$ cat src/rtl/if_fetch_ctrl.sv
// IF-stage fetch sequencer: req/ack instruction bus, single-entry fetch buffer, CP0 redirect kill.
// Optional macro IF_FETCH_PERF_EN adds saturating wait/kill performance counters.
module if_fetch_ctrl #(
    parameter int          TIMEOUT_CYCLES = 16,
    parameter logic [31:0] IM_BASE        = 32'h0000_3000,
    parameter int          IM_SIZE_WORDS  = 4096
) (
    input  logic        clk,
    input  logic        reset,
    input  logic [31:0] pc,
    input  logic        id_stall,
    input  logic        redirect,
    output logic        bus_req,
    output logic [31:0] bus_addr,
    input  logic        bus_ack,
    input  logic [31:0] bus_rdata,
    output logic        pc_en,
    output logic        if_stall,
    output logic        if_clr,
    output logic [31:0] fetch_code,
    output logic        fetch_valid,
    output logic        fetch_exc,
    output logic [4:0]  fetch_exccode
`ifdef IF_FETCH_PERF_EN
    ,
    output logic [31:0] perf_wait_cnt,
    output logic [31:0] perf_kill_cnt
`endif
);

    typedef enum logic [1:0] {IDLE, REQ, KILL} state_t;

    localparam logic [7:0]  CNT_LAST = 8'(TIMEOUT_CYCLES - 1);
    localparam logic [32:0] IM_LO    = {1'b0, IM_BASE};
    localparam logic [32:0] IM_HI    = IM_LO + 33'(4 * IM_SIZE_WORDS);
    localparam logic [4:0]  EXC_ADEL = 5'd4;
    localparam logic [4:0]  EXC_IBE  = 5'd6;

    state_t      state_reg, state_next;
    logic [7:0]  cnt_reg, cnt_next;
    logic [31:0] addr_reg;
    logic [31:0] code_reg;
    logic        valid_reg;
    logic        exc_reg;
    logic [4:0]  exccode_reg;

    logic        consume;
    logic        pc_bad;
    logic        idle_go;
    logic        timed_out;
    logic        load_en;
    logic [31:0] load_code;
    logic        load_exc;
    logic [4:0]  load_exccode;

    assign consume   = valid_reg & ~id_stall & ~redirect;
    assign pc_bad    = (pc[1:0] != 2'b00) || ({1'b0, pc} < IM_LO) || ({1'b0, pc} >= IM_HI);
    // IDLE only issues from an empty buffer, so a consume always costs one extra cycle for pc to settle
    assign idle_go   = (state_reg == IDLE) & ~valid_reg & ~redirect;
    assign timed_out = (cnt_reg == CNT_LAST);

    always_ff @(posedge clk) begin
        if (reset) begin
            state_reg <= IDLE;
            cnt_reg   <= 8'd0;
        end else begin
            state_reg <= state_next;
            cnt_reg   <= cnt_next;
        end
    end

    always_comb begin
        state_next = state_reg;
        cnt_next   = cnt_reg;
        case (state_reg)
            IDLE: begin
                cnt_next = 8'd0;
                if (idle_go && !pc_bad) state_next = REQ;
            end
            REQ: begin
                if (!timed_out) cnt_next = cnt_reg + 8'd1;
                if (bus_ack)        state_next = IDLE;
                else if (redirect)  state_next = KILL;
                else if (timed_out) state_next = IDLE;
            end
            KILL: begin
                if (!timed_out) cnt_next = cnt_reg + 8'd1;
                if (bus_ack || timed_out) state_next = IDLE;
            end
            default: state_next = IDLE;
        endcase
    end

    always_comb begin
        bus_req      = (state_reg == REQ);
        pc_en        = reset ? 1'b0 : (consume | redirect);
        if_stall     = reset ? 1'b0 : id_stall;
        if_clr       = reset ? 1'b1 : (redirect | (~valid_reg & ~id_stall));
        load_en      = 1'b0;
        load_code    = 32'd0;
        load_exc     = 1'b0;
        load_exccode = 5'd0;
        case (state_reg)
            IDLE: begin
                if (idle_go && pc_bad) begin
                    load_en      = 1'b1;
                    load_exc     = 1'b1;
                    load_exccode = EXC_ADEL;
                end
            end
            REQ: begin
                if (bus_ack) begin
                    load_en   = 1'b1;
                    load_code = bus_rdata;
                end else if (!redirect && timed_out) begin
                    load_en      = 1'b1;
                    load_exc     = 1'b1;
                    load_exccode = EXC_IBE;
                end
            end
            default: load_en = 1'b0;
        endcase
    end

    // Redirect outranks any same-cycle load, which in turn can only happen into an empty buffer
    always_ff @(posedge clk) begin
        if (reset) begin
            addr_reg    <= 32'd0;
            valid_reg   <= 1'b0;
            exc_reg     <= 1'b0;
            exccode_reg <= 5'd0;
            code_reg    <= 32'd0;
        end else begin
            if (idle_go && !pc_bad) addr_reg <= pc;
            if (redirect || (!load_en && consume)) begin
                valid_reg   <= 1'b0;
                exc_reg     <= 1'b0;
                exccode_reg <= 5'd0;
                code_reg    <= 32'd0;
            end else if (load_en) begin
                valid_reg   <= 1'b1;
                exc_reg     <= load_exc;
                exccode_reg <= load_exccode;
                code_reg    <= load_code;
            end
        end
    end

    assign bus_addr      = addr_reg;
    assign fetch_code    = code_reg;
    assign fetch_valid   = valid_reg;
    assign fetch_exc     = exc_reg;
    assign fetch_exccode = exccode_reg;

`ifdef IF_FETCH_PERF_EN
    logic        perf_wait_evt;
    logic        perf_kill_evt;
    logic [31:0] perf_wait_reg;
    logic [31:0] perf_kill_reg;

    assign perf_wait_evt = (state_reg != IDLE);
    // Redirect in REQ is either a move to KILL or, with a same-cycle ack, a dropped response
    assign perf_kill_evt = (state_reg == REQ) & redirect;

    always_ff @(posedge clk) begin
        if (reset) begin
            perf_wait_reg <= 32'd0;
            perf_kill_reg <= 32'd0;
        end else begin
            if (perf_wait_evt && perf_wait_reg != 32'hFFFF_FFFF) perf_wait_reg <= perf_wait_reg + 32'd1;
            if (perf_kill_evt && perf_kill_reg != 32'hFFFF_FFFF) perf_kill_reg <= perf_kill_reg + 32'd1;
        end
    end

    assign perf_wait_cnt = perf_wait_reg;
    assign perf_kill_cnt = perf_kill_reg;
`endif

endmodule
$ cat config.mk
export PLATFORM = asap7
export DESIGN_NAME = if_fetch_ctrl
export DESIGN_NICKNAME = d
export VERILOG_FILES = /design/src/rtl/if_fetch_ctrl.sv
export SDC_FILE = /design/constraint.sdc
export NUM_CORES = 1
export LEC_CHECK = 0
export BUFFER_PORTS_ARGS = -buffer_cell BUFx2_ASAP7_75t_R
export CAP_MARGIN = 40
export CORE_MARGIN = 0.5
export CORE_UTILIZATION = 40
export CORNER = TC
export CTS_CLUSTER_DIAMETER = 20
export CTS_CLUSTER_SIZE = 12
export DETAILED_ROUTE_END_ITERATION = 16
export GPL_TIMING_DRIVEN = 0
export PLACE_DENSITY = 0.73
export SLEW_MARGIN = 20
export SYNTH_ARGS = -nofsm -noshare
export SYNTH_HDL_FRONTEND = slang
export SYNTH_SLANG_ARGS = --single-unit
$ cat constraint.sdc
# times in ps, capacitances in fF
create_clock -name clk -period 480 [get_ports clk]
set_input_delay 48 -clock clk [delete_from_list [all_inputs] [get_ports clk]]
set_output_delay 48 -clock clk [all_outputs]
set_load 0.5 [all_outputs]
-- Word-level counts from Yosys, hierarchy flattened
Cells that the tools add are included.
- add/sub/neg operators: 1
- magnitude comparators: 2
- eq/ne operators: 7
- muxes and demuxes: 23
- bitwise gates (word level): 10
- reduce and logical (&&, ||, !) cells: 18
- operator list (cell ; count):
    two-way mux 32 bit ; 2
    >= comparator 32 x 15 -> 1 bit (second input constant) ; 1
    less-than comparator 32 x 14 -> 1 bit (second input constant) ; 1
    one-hot mux 8 bit (2 select lines) ; 1
    two-way mux 2 bit ; 5
    two-way mux 3 bit ; 3
    adder 8 x 1 -> 8 bit (second input constant) ; 1
    equality test 8 x 4 -> 1 bit (second input constant) ; 1
    two-way mux 8 bit ; 1
    two-way mux 1 bit ; 7
    one-hot mux 2 bit (3 select lines) ; 1
    one-hot mux 3 bit (2 select lines) ; 1
    bitwise AND 1 bit ; 5
    logical AND 1 bit ; 4
    logical OR 1 bit ; 4
    inequality test 2 bit (second input constant) ; 2
    inequality test 4 x 2 -> 1 bit (second input constant) ; 1
    one-hot mux 1 bit (2 select lines) ; 2
    nonzero test 2 bit ; 2
    OR reduction 2 bit ; 2
    zero test 1 bit ; 3
    NOT 1 bit ; 3
    AND reduction 3 bit ; 1
    equality test 2 x 1 -> 1 bit (second input constant) ; 1
    5 further kinds ; 6
- flip-flop bits (word level): 81
- input bits: 69
- output and inout bits: 75
- logic and storage cells: 68

-- Logic depth before layout (Yosys ltp)
Gate-level depths: netlist (run 1).
- word-level depth: 10
- gate-level depth with buffers: 8
- gate-level depth less buffers: 5

-- Worst setup path before layout (run 1)
No wires, ideal clock.
- kind: reg2reg
- start: register cnt_reg[0]
- end: register exccode_reg[1], in the netlist fetch_exccode[1]
- setup time: 17.8 ps
- arrival: 249.0 ps
- required time: 462.2 ps
- slack: 213.2 ps
- stages on the path, launching flop included: 7
- path buffers: 1
- clock period less this slack: 266.8 ps
- cell sequence: DFFHQNx1 -> NOR2x1 -> NAND3x1 -> OA21x2 -> BUFx2 -> AND3x1 -> OA21x2
- word-level cells in the longest chain between the ends: 9
- elaborated cells between the ends (all ways): 12
- classes of those cells: 1 x eq/ne; 6 x mux; 5 x reduce/logical
- RTL lines (what ; RTL line ; text):
    start, declared ; 40 ; logic [7:0] cnt_reg, cnt_next;
    start signal, assigned ; 68 ; cnt_reg <= cnt_next;
    equality test 8 x 4 -> 1 bit * ; 60 ; assign timed_out = (cnt_reg == CNT_LAST);
    logical AND 1 bit * ; 115 ; end else if (!redirect && timed_out) begin
    two-way mux 1 bit ; 115 ;
    two-way mux 1 bit ; 112 ; if (bus_ack) begin
    one-hot mux 1 bit (2 select lines) ; 103 ; case (state_reg)
    zero test 1 bit ; 135 ; if (redirect || (!load_en && consume)) begin
    logical AND 1 bit ; 135 ;
    logical OR 1 bit ; 135 ;
    OR reduction 2 bit (no source line) ; -- ;
    end signal, assigned ; 143 ; exccode_reg <= load_exccode;
    end, declared ; 45 ; logic [4:0] exccode_reg;
Mark *: on every way between the ends. The rest lies on a longest branch, timed or not.
A chain may end at the register's enable or synchronous reset.

-- Worst setup path after layout (run 1)
- start: register cnt_reg[0]
- end: register code_reg[30], in the netlist fetch_code[30]
- word-level cells in the longest chain between the ends: 9
- RTL lines (what ; RTL line ; text):
    equality test 8 x 4 -> 1 bit * ; 60 ;
    logical AND 1 bit * ; 115 ;
    two-way mux 1 bit * ; 115 ;
    two-way mux 1 bit * ; 112 ;
    one-hot mux 1 bit (2 select lines) * ; 103 ;
    zero test 1 bit ; 135 ;
    logical AND 1 bit ; 135 ;
    logical OR 1 bit ; 135 ;
    OR reduction 2 bit (no source line) ; -- ;
    end signal, assigned ; 144 ; code_reg <= load_code;
    end, declared ; 42 ; logic [31:0] code_reg;
Marked as above.

==> key figures, run 1 <==
Outcome
  – Run status: complete, no violations

Worst setup path
  – Worst Path Max Fanout: 10
  – Setup Crit Path Kind: flop to flop
  – WP data arrival: 345 ps
  – Worst Setup SP: cnt_reg[0]
  – Startpoint types: flop
  – Endpoint class of the critical path: flop
  – CP required: 530 ps
  – Reg-to-reg startpoint: cnt_reg[0]

Route
  – Average vias per placed instance: 6.00
  – DRT Wirelength: 909 um
  – Initial detailed-routing violation count: 56
  – Initial DRT Pass Iterations: 3
  – ANT nets after route: 0
  – Wire per inst: 1.52 um
  – Post-route DRC: 0
  – Via count: 3590

Power and ir drop
  – Peak VDD IR: 3.03 mV
  – Int Power: 0.292 mW
  – Total Power: 0.370 mW
  – Seq pwr share: 51.1%
  – Comb power frac: 5.7%
  – Sw frac: 20.9%
  – Clock share of power: 43.2%
  – Power Dens Cells: 6030 mW/mm^2
  – Switch Pwr: 0.0774 mW
  – P_leak: 62.1 nW

Placement
  – Hpwl dp: 712 um
  – IO buf count: 140
  – GP Congestion: 0.561
  – # placed instances: 581

STA
  – Max Slew Vio Count: 0
  – Skew final: 4.03 ps
  – Worst slew pin tran: 67.4 ps
  – Final period util: 61.5%
  – Hold Vio Cnt, Final: 0
  – Setup TNS: 0 ps
  – RSZ-0062 raised after global routing: false
  – Final setup viols: 0
  – Max Clock Freq: 3.39 GHz
  – Max-slew headroom: 78.9%
  – Minimum clock period: 295 ps

Synthesis
  – Post-synthesis simple-gate area fraction: 23.1%
  – Largest family of logic cells by synthesized area: simple AND/OR/NAND/NOR gates
  – Top-area cell type share of the netlist area: 48.4%
  – Avg Cell Area, Syn: 0.128 um^2
  – Post-synthesis adder-cell area fraction: 0.283%
  – Main synth FF type: DFFHQNx1
  – Count leader, synth: DFFHQNx1
  – Synth cell types: 29
  – Post-synthesis cell area: 46.4 um^2
  – Compound-Gate Fraction of Synth Area: 15.1%
  – Synth top area cells: DFFHQNx1 (48%), AO32x1 (8.0%), INVx1 (7.1%), AND2x2 (7.0%), AND3x1 (5.5%)
  – Mapped Cells: 361
  – Ys async rst share: 0%
  – Synthesis-stage register bit count: 77
  – Yosys top cell by area: DFFHQNx1
  – Synth cell count leaders: DFFHQNx1 (77), INVx1 (75), AND2x2 (37)
  – Yosys warning count: 1
  – Register area share after synthesis: 48.4%
  – XOR/XNOR share of the synthesized area: 1.04%

Layout
  – Layout Cells excl Fill: 598
  – Number of diodes: 0
  – Nets: 584
  – P&R area growth vs syn: 32.4%
  – Layout cell share with drive strength beyond 1: 47.7%

CTS
  – CTS Root Cell: BUFx4
  – CTS Hold Buffers Added: 1
  – CTS tree: built
  – TritonCTS buffer count: 9
  – H-tree depth: 3
  – Worst-Skew Late Latency: 62 ps
  – Clk slew on worst S/H paths: 25 ps
  – CTS resizes: 0
  – Postcts setup bufs: 0
  – Max clock buf depth: 2
  – Clock sink count: 77

Global routing
  – Largest net degree at the start of global routing: 14
  – Number of global-route vias before repair: 3533
  – First-pass GRT wire length: 1480 um
  – Aggregate global routing overflow: 0
  – Gr usage total: 8.13%

Floorplanning
  – Die Y: 11.8 um
  – CORE AREA: 113 um^2
  – Die area: 138 um^2
  – Io pins: 144
  – Die Wd: 11.8 um
  – Initial Util: 41.2%
  – Placement Rows: 39

Flow run
  – Max-cap violations: 0

Min path
  – Worst min path class: input port to flop
  – Hold Crit Start: bus_ack
[area by class of cell]
cell class / count / area, um^2
fill: 608 / 51.2
sequential: 77 / 22.5
multi-input combinational: 182 / 18.3
timing repair buffer: 141 / 10.3
inverter: 75 / 3.28
buffer: 26 / 2.29
tap: 78 / 2.27
clock buffer: 14 / 2.19
clock inverter: 2 / 0.190
tie: 3 / 0.131
[per-stage QoR]
stage | hold WS [ps] | setup slack (ps) | instance area, um^2 | util (%)
floorplan | 42.7 | 213 | 46.5 | -
global placement | 59.2 | 188 | 58.9 | 52.4
detailed placement | 59.3 | 187 | 58.9 | 52.4
CTS | 9.77 | 186 | 61.4 | 54.5
global route | 8.24 | 175 | 61.4 | 54.5
finish | 11.7 | 185 | 61.4 | 54.5
[logic make-up after synthesis]
kind of cell / after synthesis
and+or+nand+nor: 119
AOI/OAI and AO/OA: 59
DFF: 77
adders and majority gates: 1
other: 1
xor gates and xnor gates: 3
buffers and inverters: 101
[power by group through the flow]
stage          Combinational [mW]  Sequential, mW  Clock [mW]
2_1_floorplan             0.00882           0.197           0
3_3_place_gp               0.0208           0.197           0
3_5_place_dp               0.0210           0.197           0
4_1_cts                    0.0212           0.189       0.162
5_1_grt                    0.0222           0.189       0.167
6_report                   0.0211           0.189       0.160
[per-layer routing]
| layer | track usage, % | wire [um] |
|---|---|---|
| M5 | 3.23 | 43 |
| M6 | 0 | 0 |
| M4 | 4.66 | 136 |
| M2 | 18.5 | 367 |
| M3 | 14.1 | 361 |
| M7 | 0 | 0 |
[cell usage in the layout (no fill, tap or decap), drive strengths merged, types with 3 or more instances in the layout]
cell / Yosys / final
AND2: 37 / 37
AND3: 29 / 29
AO21: 3 / 3
AO32: 32 / 32
BUF: 26 / 181
DFFHQN: 77 / 77
INV: 75 / 77
NAND2: 20 / 20
NOR2: 6 / 6
OA21: 4 / 4
OA211: 14 / 14
OR2: 5 / 5
OR3: 10 / 10
OR4: 8 / 8
TIELO: 1 / 3
[worst paths after layout]
kind / endpoint / slack, ps / cells past startpoint
max reg2reg: fetch_code[30] / 185 / 6
min reg2reg: bus_addr[29] / 59 / 2
min: state_reg[1] / 12 / 3
max: fetch_code[30] / 185 / 6
[worst max-delay path, cell delays in order (launching register included)]
cell and delay [ps]:
DFFHQNx1 73, NOR2x1 36, NAND3x1 45, OA21x2 45
BUFx2 33, AO32x1 28, AND2x2 20
Power figures use the tool's default switching activity.
==> run 2, diff against run 1 <==
==> constraint.sdc (replaced) <==
# times in ps, capacitances in fF
create_clock -name clk -period 310 [get_ports clk]
set_input_delay 31 -clock clk [delete_from_list [all_inputs] [get_ports clk]]
set_output_delay 31 -clock clk [all_outputs]
set_load 0.5 [all_outputs]
==> run 2 against run 1 <==
  * Highest routed layer unchanged
  * Maximum frequency hardly changed
  * Largest power group unchanged
  * Utilization increased by 2.7 points
  * Setup slack got worse by 170 ps
==> key figures, run 2 (synthesis gave the netlist of run 1 again) <==
Outcome
  – Run status: complete, no violations

Placement
  – GP Congestion: 0.561 (unchanged)
  – Hpwl dp: 712 um (unchanged)
  – IO buf count: 140 (unchanged)

Route
  – Post-route DRC: 0 (unchanged)
  – Via count: 3773 (+5.1%)
  – ANT nets after route: 0 (unchanged)
  – Average vias per placed instance: 5.90 (-1.6%)
  – Initial detailed-routing violation count: 56 (unchanged)
  – Initial DRT Pass Iterations: 3 (unchanged)
  – Wire per inst: 1.50 um (-1.6%)
  – DRT Wirelength: 956 um (+5.2%)

Worst setup path
  – WP data arrival: 347 ps (+2 ps)
  – Endpoint class of the critical path: flop
  – Startpoint types: flop
  – Worst Path Max Fanout: 10 (unchanged)
  – Setup Crit Path Kind: flop to flop
  – Slowest CP cell: DFFHQNx1
  – CP required: 362 ps (-168 ps)
  – Chain of cells forming the critical path: NOR2x1 > NAND3x1 > OA21x2 > BUFx2 > AO32x1 > AND2x2
  – Flop2flop setup slack: 15 ps (-170 ps)
  – Delay of the slowest critical-path stage: 73 ps (about the same)
  – Worst Setup SP: cnt_reg[0]
  – Reg-to-reg startpoint: cnt_reg[0]

Layout
  – Most common cell after layout, fill and taps aside: BUFx2
  – Layout cell share with drive strength beyond 1: 51.5% (+3.8 points)
  – Most frequent cells in the layout: BUFx2 (202), DFFHQNx1 (77), INVx1 (75)
  – Core Util, Final: 57.2% (+2.7 points)
  – Nets: 625 (+7.0%)
  – Number of diodes: 0 (unchanged)
  – P&R area growth vs syn: 38.8%

Floorplanning
  – Placement Rows: 39 (unchanged)
  – Die Wd: 11.8 um (unchanged)
  – CORE AREA: 113 um^2 (unchanged)
  – Initial Util: 41.2% (unchanged)
  – Die area: 138 um^2 (unchanged)
  – Io pins: 144 (unchanged)
  – Die Y: 11.8 um (unchanged)

CTS
  – H-tree depth: 3 (unchanged)
  – CTS Root Cell: BUFx4
  – Max clock buf depth: 2 (unchanged)
  – Worst-Skew Late Latency: 62 ps (about the same)
  – Postcts setup bufs: 0 (unchanged)
  – Clock sink count: 77 (unchanged)
  – CTS resizes: 0 (unchanged)
  – TritonCTS buffer count: 9 (unchanged)
  – Clk slew on worst S/H paths: 23 ps (about the same)
  – CTS tree: built
  – CTS Hold Buffers Added: 22 (+21)

STA
  – Final setup viols: 0 (unchanged)
  – Final period util: 95.2% (+34 points)
  – Hold Vio Cnt, Final: 0 (unchanged)
  – Skew final: 4.01 ps (-0.0186 ps)
  – Minimum clock period: 295 ps (-0.0253 ps)
  – Setup TNS: 0 ps (unchanged)
  – RSZ-0062 raised after global routing: false
  – Min Hold Slack: 3.43 ps (-8.26 ps)
  – Max Slew Vio Count: 0 (unchanged)
  – Max-slew headroom: 78.9% (about the same)
  – Max Clock Freq: 3.39 GHz (about the same)
  – Worst slew pin tran: 67.6 ps (+0.159 ps)

Min path
  – Hold Crit Start: bus_rdata[22]
  – Worst min path class: input port to flop

Global routing
  – Aggregate global routing overflow: 0 (unchanged)
  – GR Util M4: 4.54% (-0.12 points)
  – Number of global-route vias before repair: 3634 (+2.9%)
  – M3 Use GR: 14.9% (+0.76 points)
  – Global routing's busiest layer: M2
  – Largest net degree at the start of global routing: 14 (unchanged)
  – First-pass GRT wire length: 1510 um (+2.3%)
  – Global Route M2 Usage: 18.6% (+0.14 points)
  – Gr usage total: 8.29% (+0.16 points)

Power and ir drop
  – Peak VDD IR: 4.32 mV (+42%)
  – Sw frac: 21.1% (+0.14 points)
  – Comb power frac: 7.1% (+1.4 points)
  – Seq pwr share: 50.3% (-0.8 points)
  – Total Power: 0.582 mW (+57%)
  – Switch Pwr: 0.123 mW (+58%)
  – Clock share of power: 42.6% (-0.6 points)
  – Int Power: 0.459 mW (+57%)
  – P_leak: 64.9 nW (+4.6%)
  – Power Dens Cells: 9040 mW/mm^2 (+50%)

Flow run
  – Max-cap violations: 0 (unchanged)
==> run 2: cell count changes in the layout (fill, tap and decap cells not counted), sizes merged <==
| cell | previous run | this run |
|---|---|---|
| BUF | 181 | 222 |
==> run 2: layer usage <==
metal	wire length (um)	share of wire (%)
M4	134	14
M5	40	4.2
M7	0	0
M3	399	42
M6	0	0
M2	381	40
==> run 2: worst paths after layout <==
| kind | endpoint | cells past startpoint |
|---|---|---|
| hold reg to reg | bus_addr[29] | 2 |
| setup reg to reg | fetch_code[19] | 6 |
| hold / removal | fetch_code[22] | 3 |
| setup / recovery | fetch_code[19] | 6 |
==> run 2: metrics by stage <==
| stage | cell area [um^2] | worst slack, ps | instances |
|---|---|---|---|
| global placement | 58.9 | 18.3 | 581 |
| CTS | 62.9 | 16.4 | 619 |
| finish | 64.4 | 14.9 | 639 |
| detailed placement | 58.9 | 17.1 | 581 |
| floorplan | 46.5 | 43.2 | 363 |
| global route | 64.4 | 4.81 | 639 |
==> run 2: power by group through the flow <==
stage	logic [mW]	clock network, mW	registers [mW]
6_report	0.0411	0.248	0.293
5_1_grt	0.0433	0.259	0.293
3_3_place_gp	0.0322	0	0.305
2_1_floorplan	0.0136	0	0.305
4_1_cts	0.0371	0.251	0.293
3_5_place_dp	0.0324	0	0.305
==> run 2: cell type report <==
type	instances	area (um^2)
flip-flops and latches	77	22.5
fillers	582	48.2
tie cells	3	0.131
inverters	75	3.28
multi-input cells	182	18.3
repair buffers	182	13.3
clock inverters	2	0.190
plain buffers	26	2.29
clock buffers	14	2.19
well taps	78	2.27
==> run 2: worst max-delay path: cells and delay by family (launching register included) <==
kind / cells / cell delay, ps
compound gates: 2 / 74
simple gates: 3 / 101
flops: 1 / 73
buf+inv: 1 / 35
==> run 3, diff against run 2 <==
--- a/config.mk
+++ b/config.mk
@@ -5,6 +5,7 @@
 export SDC_FILE = /design/constraint.sdc
 export NUM_CORES = 1
 export LEC_CHECK = 0
+export ABC_AREA = 1
 export BUFFER_PORTS_ARGS = -buffer_cell BUFx2_ASAP7_75t_R
 export CAP_MARGIN = 40
 export CORE_MARGIN = 0.5
@@ -14,7 +15,7 @@
 export CTS_CLUSTER_SIZE = 12
 export DETAILED_ROUTE_END_ITERATION = 16
 export GPL_TIMING_DRIVEN = 0
-export PLACE_DENSITY = 0.73
+export PLACE_DENSITY = 0.72
 export SLEW_MARGIN = 20
 export SYNTH_ARGS = -nofsm -noshare
 export SYNTH_HDL_FRONTEND = slang
==> run 3 against run 2 <==
  * First-iteration DRC count down 38%
  * Via count up 9.5%
  * Clock power shrank 29%
  * Sequential share of layout area fell by 3.4 points
  * Die area is 13% higher
  * Utilization shrank 2.2 points
  * Final cell count increased by 14%
  * Maximum frequency decreased by 1.5%
  * Global-route usage up 0.43 points
  * Synthesized area rose by 14%
  * Sequential power is essentially flat
  * Worst hold slack improved by 0.96 ps
  * Critical path type unchanged
  * Critical endpoint is now fetch_code[0]
==> key figures, run 3 <==
Route
  – Average vias per placed instance: 5.65 (-4.3%)
  – Wire per inst: 1.44 um (-3.4%)
  – Initial detailed-routing violation count: 35 (-38%)
  – WL M3: 474 um (+19%)
  – Post-route DRC: 0 (unchanged)
  – WL M2: 417 um (+9.4%)
  – Initial DRT Pass Iterations: 3 (unchanged)
  – ANT nets after route: 0 (unchanged)
  – WL M4: 119 um (-11%)
  – DRT Wirelength: 1060 um (+10%)
  – Via count: 4130 (+9.5%)

Worst setup path
  – Most frequent CP cell: AOI21x1
  – Endpoint class of the critical path: flop
  – Delay of the slowest critical-path stage: 71 ps (about the same)
  – Setup Crit Path Kind: flop to flop
  – Slowest CP cell: DFFHQNx1
  – WP data arrival: 352 ps (+4 ps)
  – Chain of cells forming the critical path: NOR2x2 > AND2x4 > NAND2x2 > OAI21x1 > AOI21x1 > BUFx2 > AOI21x1 > NOR2x1
  – CP required: 362 ps (about the same)
  – Startpoint types: flop
  – Worst Path Max Fanout: 10 (unchanged)
  – Flop2flop setup slack: 11 ps (-4 ps)

Layout
  – Sequential Area: 22.5 um^2 (unchanged)
  – Fill count: 674 (+16%)
  – Nets: 711 (+14%)
  – Multi-input gate area: 24.5 um^2 (+34%)
  – P&R area growth vs syn: 34.7%
  – Number of diodes: 0 (unchanged)
  – Layout cell share with drive strength beyond 1: 39.3% (-12 points)
  – Core Util, Final: 55.0% (-2.2 points)
  – Most common cell after layout, fill and taps aside: BUFx2
  – Most frequent cells in the layout: BUFx2 (209), INVx1 (86), NOR2x1 (80)

Global routing
  – Aggregate global routing overflow: 0 (unchanged)
  – Number of global-route vias before repair: 4142 (+14%)
  – Gr usage total: 8.72% (+0.43 points)
  – Largest net degree at the start of global routing: 15 (+1)
  – First-pass GRT wire length: 1750 um (+16%)

Placement
  – IO buf count: 138 (-1.4%)
  – Hpwl dp: 813 um (+14%)
  – GP Congestion: 0.554 (-1.2%)

STA
  – Min Hold Slack: 4.39 ps (+0.962 ps)
  – Worst slew pin tran: 72.2 ps (+4.62 ps)
  – Max Slew Vio Count: 0 (unchanged)
  – Hold Vio Cnt, Final: 0 (unchanged)
  – Minimum clock period: 299 ps (+4.36 ps)
  – RSZ-0062 raised after global routing: false
  – Final period util: 96.6% (+1.4 points)
  – Final setup viols: 0 (unchanged)
  – Max-slew headroom: 77.4% (-1.4 points)
  – Skew final: 4.14 ps (+0.130 ps)
  – Max Clock Freq: 3.34 GHz (-1.5%)

CTS
  – H-tree depth: 3 (unchanged)
  – Clk slew on worst S/H paths: 25 ps (about the same)
  – Clock sink count: 77 (unchanged)
  – Worst-Skew Late Latency: 64 ps (about the same)
  – CTS Root Cell: BUFx4
  – TritonCTS buffer count: 9 (unchanged)
  – CTS tree: built
  – Max clock buf depth: 2 (unchanged)

Synthesis
  – Yosys warning count: 1 (unchanged)
  – Ys async rst share: 0% (unchanged)
  – Main synth FF type: DFFHQNx1
  – Top-area cell type share of the netlist area: 42.4% (-6.0 points)
  – Count leader, synth: INVx1
  – Register area share after synthesis: 42.4% (-6.0 points)
  – Post-synthesis cell area: 53.0 um^2 (+14%)
  – Synth top area cells: DFFHQNx1 (42%), NOR2x1 (13%), AOI21x1 (9.2%), AND3x1 (8.9%), INVx1 (7.1%)
  – Avg Cell Area, Syn: 0.121 um^2 (-6.1%)
  – Synthesis-stage register bit count: 77 (unchanged)
  – Synth cell types: 25 (-14%)
  – Yosys top cell by area: DFFHQNx1
  – Mapped Cells: 439 (+22%)
  – Synth cell count leaders: INVx1 (86), NOR2x1 (80), DFFHQNx1 (77)

Floorplanning
  – Placement Rows: 42 (+7.7%)
  – Die Wd: 12.5 um (+6.3%)
  – Io pins: 144 (unchanged)
  – Initial Util: 40.8% (-0.38 points)
  – Die area: 156 um^2 (+13%)
  – CORE AREA: 130 um^2 (+15%)
  – Die Y: 12.5 um (+6.3%)

Power and ir drop
  – Sw frac: 26.4% (+5.4 points)
  – Peak VDD IR: 2.31 mV (-46%)
  – Clock share of power: 33.8% (-8.8 points)
  – Int Power: 0.385 mW (-16%)
  – Power Dens Cells: 7340 mW/mm^2 (-19%)
  – P_leak: 66.9 nW (+3.0%)
  – Seq pwr share: 55.8% (+5.5 points)
  – Switch Pwr: 0.139 mW (+13%)
  – Comb power frac: 10.4% (+3.3 points)

Min path
  – Worst min path class: input port to flop

Flow run
  – Max-cap violations: 0 (unchanged)

Outcome
  – Run status: complete, no violations
## run 3: cell count changes in the layout (fill, tap and decap cells not counted), sizes merged, moves of 13 or more
cell	delta
NOR2	+80
AOI21	+40
AO32	-32
AND2	-30
AND3	+25
INV	+14
OA211	-13
## run 3: per-layer routing
| metal | vias to the layer above | track usage, % |
|---|---|---|
| M1 | 1744 | - |
| M4 | 70 | 4.23 |
| M2 | 2065 | 18.8 |
| M5 | 2 | 3.13 |
| M3 | 249 | 16.7 |
| M7 | - | 0 |
| M6 | 0 | 0 |
## run 3: repair_timing
| item | in CTS | in global routing |
|---|---|---|
| resized for setup | 0 | 3 |
| hold buffers | 51 | 0 |
| setup buffers | 1 | 0 |
| hold endpoints to repair | 45 | 0 |
| setup endpoints to repair | 1 | 10 |
| pin swaps | 1 | 0 |
## run 3: per-stage QoR
stage	cells	power, mW	TNS, ps	setup WS (ps)	cell area (um^2)
2_1_floorplan	441	0.329	0	25.6	53.1
3_3_place_gp	663	0.349	0	0.522	65.6
3_5_place_dp	663	0.350	-0.506	-0.506	65.6
4_1_cts	731	0.527	0	6.67	71.3
5_1_grt	731	0.539	0	0.103	71.4
6_report	731	0.524	0	10.6	71.4
## run 3: worst paths after layout
kind / from / endpoint / cells after the start
worst max register to register: cnt_reg[0] / fetch_code[0] / 8
worst min-delay path: pc[8] / bus_addr[8] / 4
worst max-delay path: cnt_reg[0] / fetch_code[0] / 8
worst min register to register: cnt_reg[4] / cnt_reg[4] / 1
## run 3: area by class of cell
cell class / count / share of cell area [%]
buffer: 26 / 3.04
clock buffer: 10 / 1.39
clock inverter: 6 / 1.35
inverter: 87 / 5.35
multi-input combinational: 248 / 34.4
sequential: 77 / 31.5
tap: 84 / 3.43
tie: 3 / 0.184
timing repair buffer: 190 / 19.4
## run 3: critical path: cells and delay by family (launching register included)
family | cells | cell delay, ps
compound gates | 3 | 78
simple gates | 4 | 81
flops | 1 | 71
buf+inv | 1 | 52
## run 3: cells by family after synthesis
kind of cell / after synthesis / share of synthesized area (%)
AND/OR/NAND/NOR: 178 / 31.4
flip-flops: 77 / 42.4
other: 1 / 0.0826
AO/OA/AOI/OAI: 67 / 14.0
XOR/XNOR: 3 / 0.908
buffers and inverters: 113 / 11.2
## run 3: power groups by stage
| stage | combinational [mW] | clock (mW) | sequential [mW] |
|---|---|---|---|
| after floorplan | 0.0235 | 0 | 0.305 |
| after global placement | 0.0440 | 0 | 0.305 |
| after detailed placement | 0.0445 | 0 | 0.305 |
| after CTS | 0.0544 | 0.180 | 0.293 |
| after global routing | 0.0570 | 0.190 | 0.292 |
| final | 0.0544 | 0.177 | 0.293 |
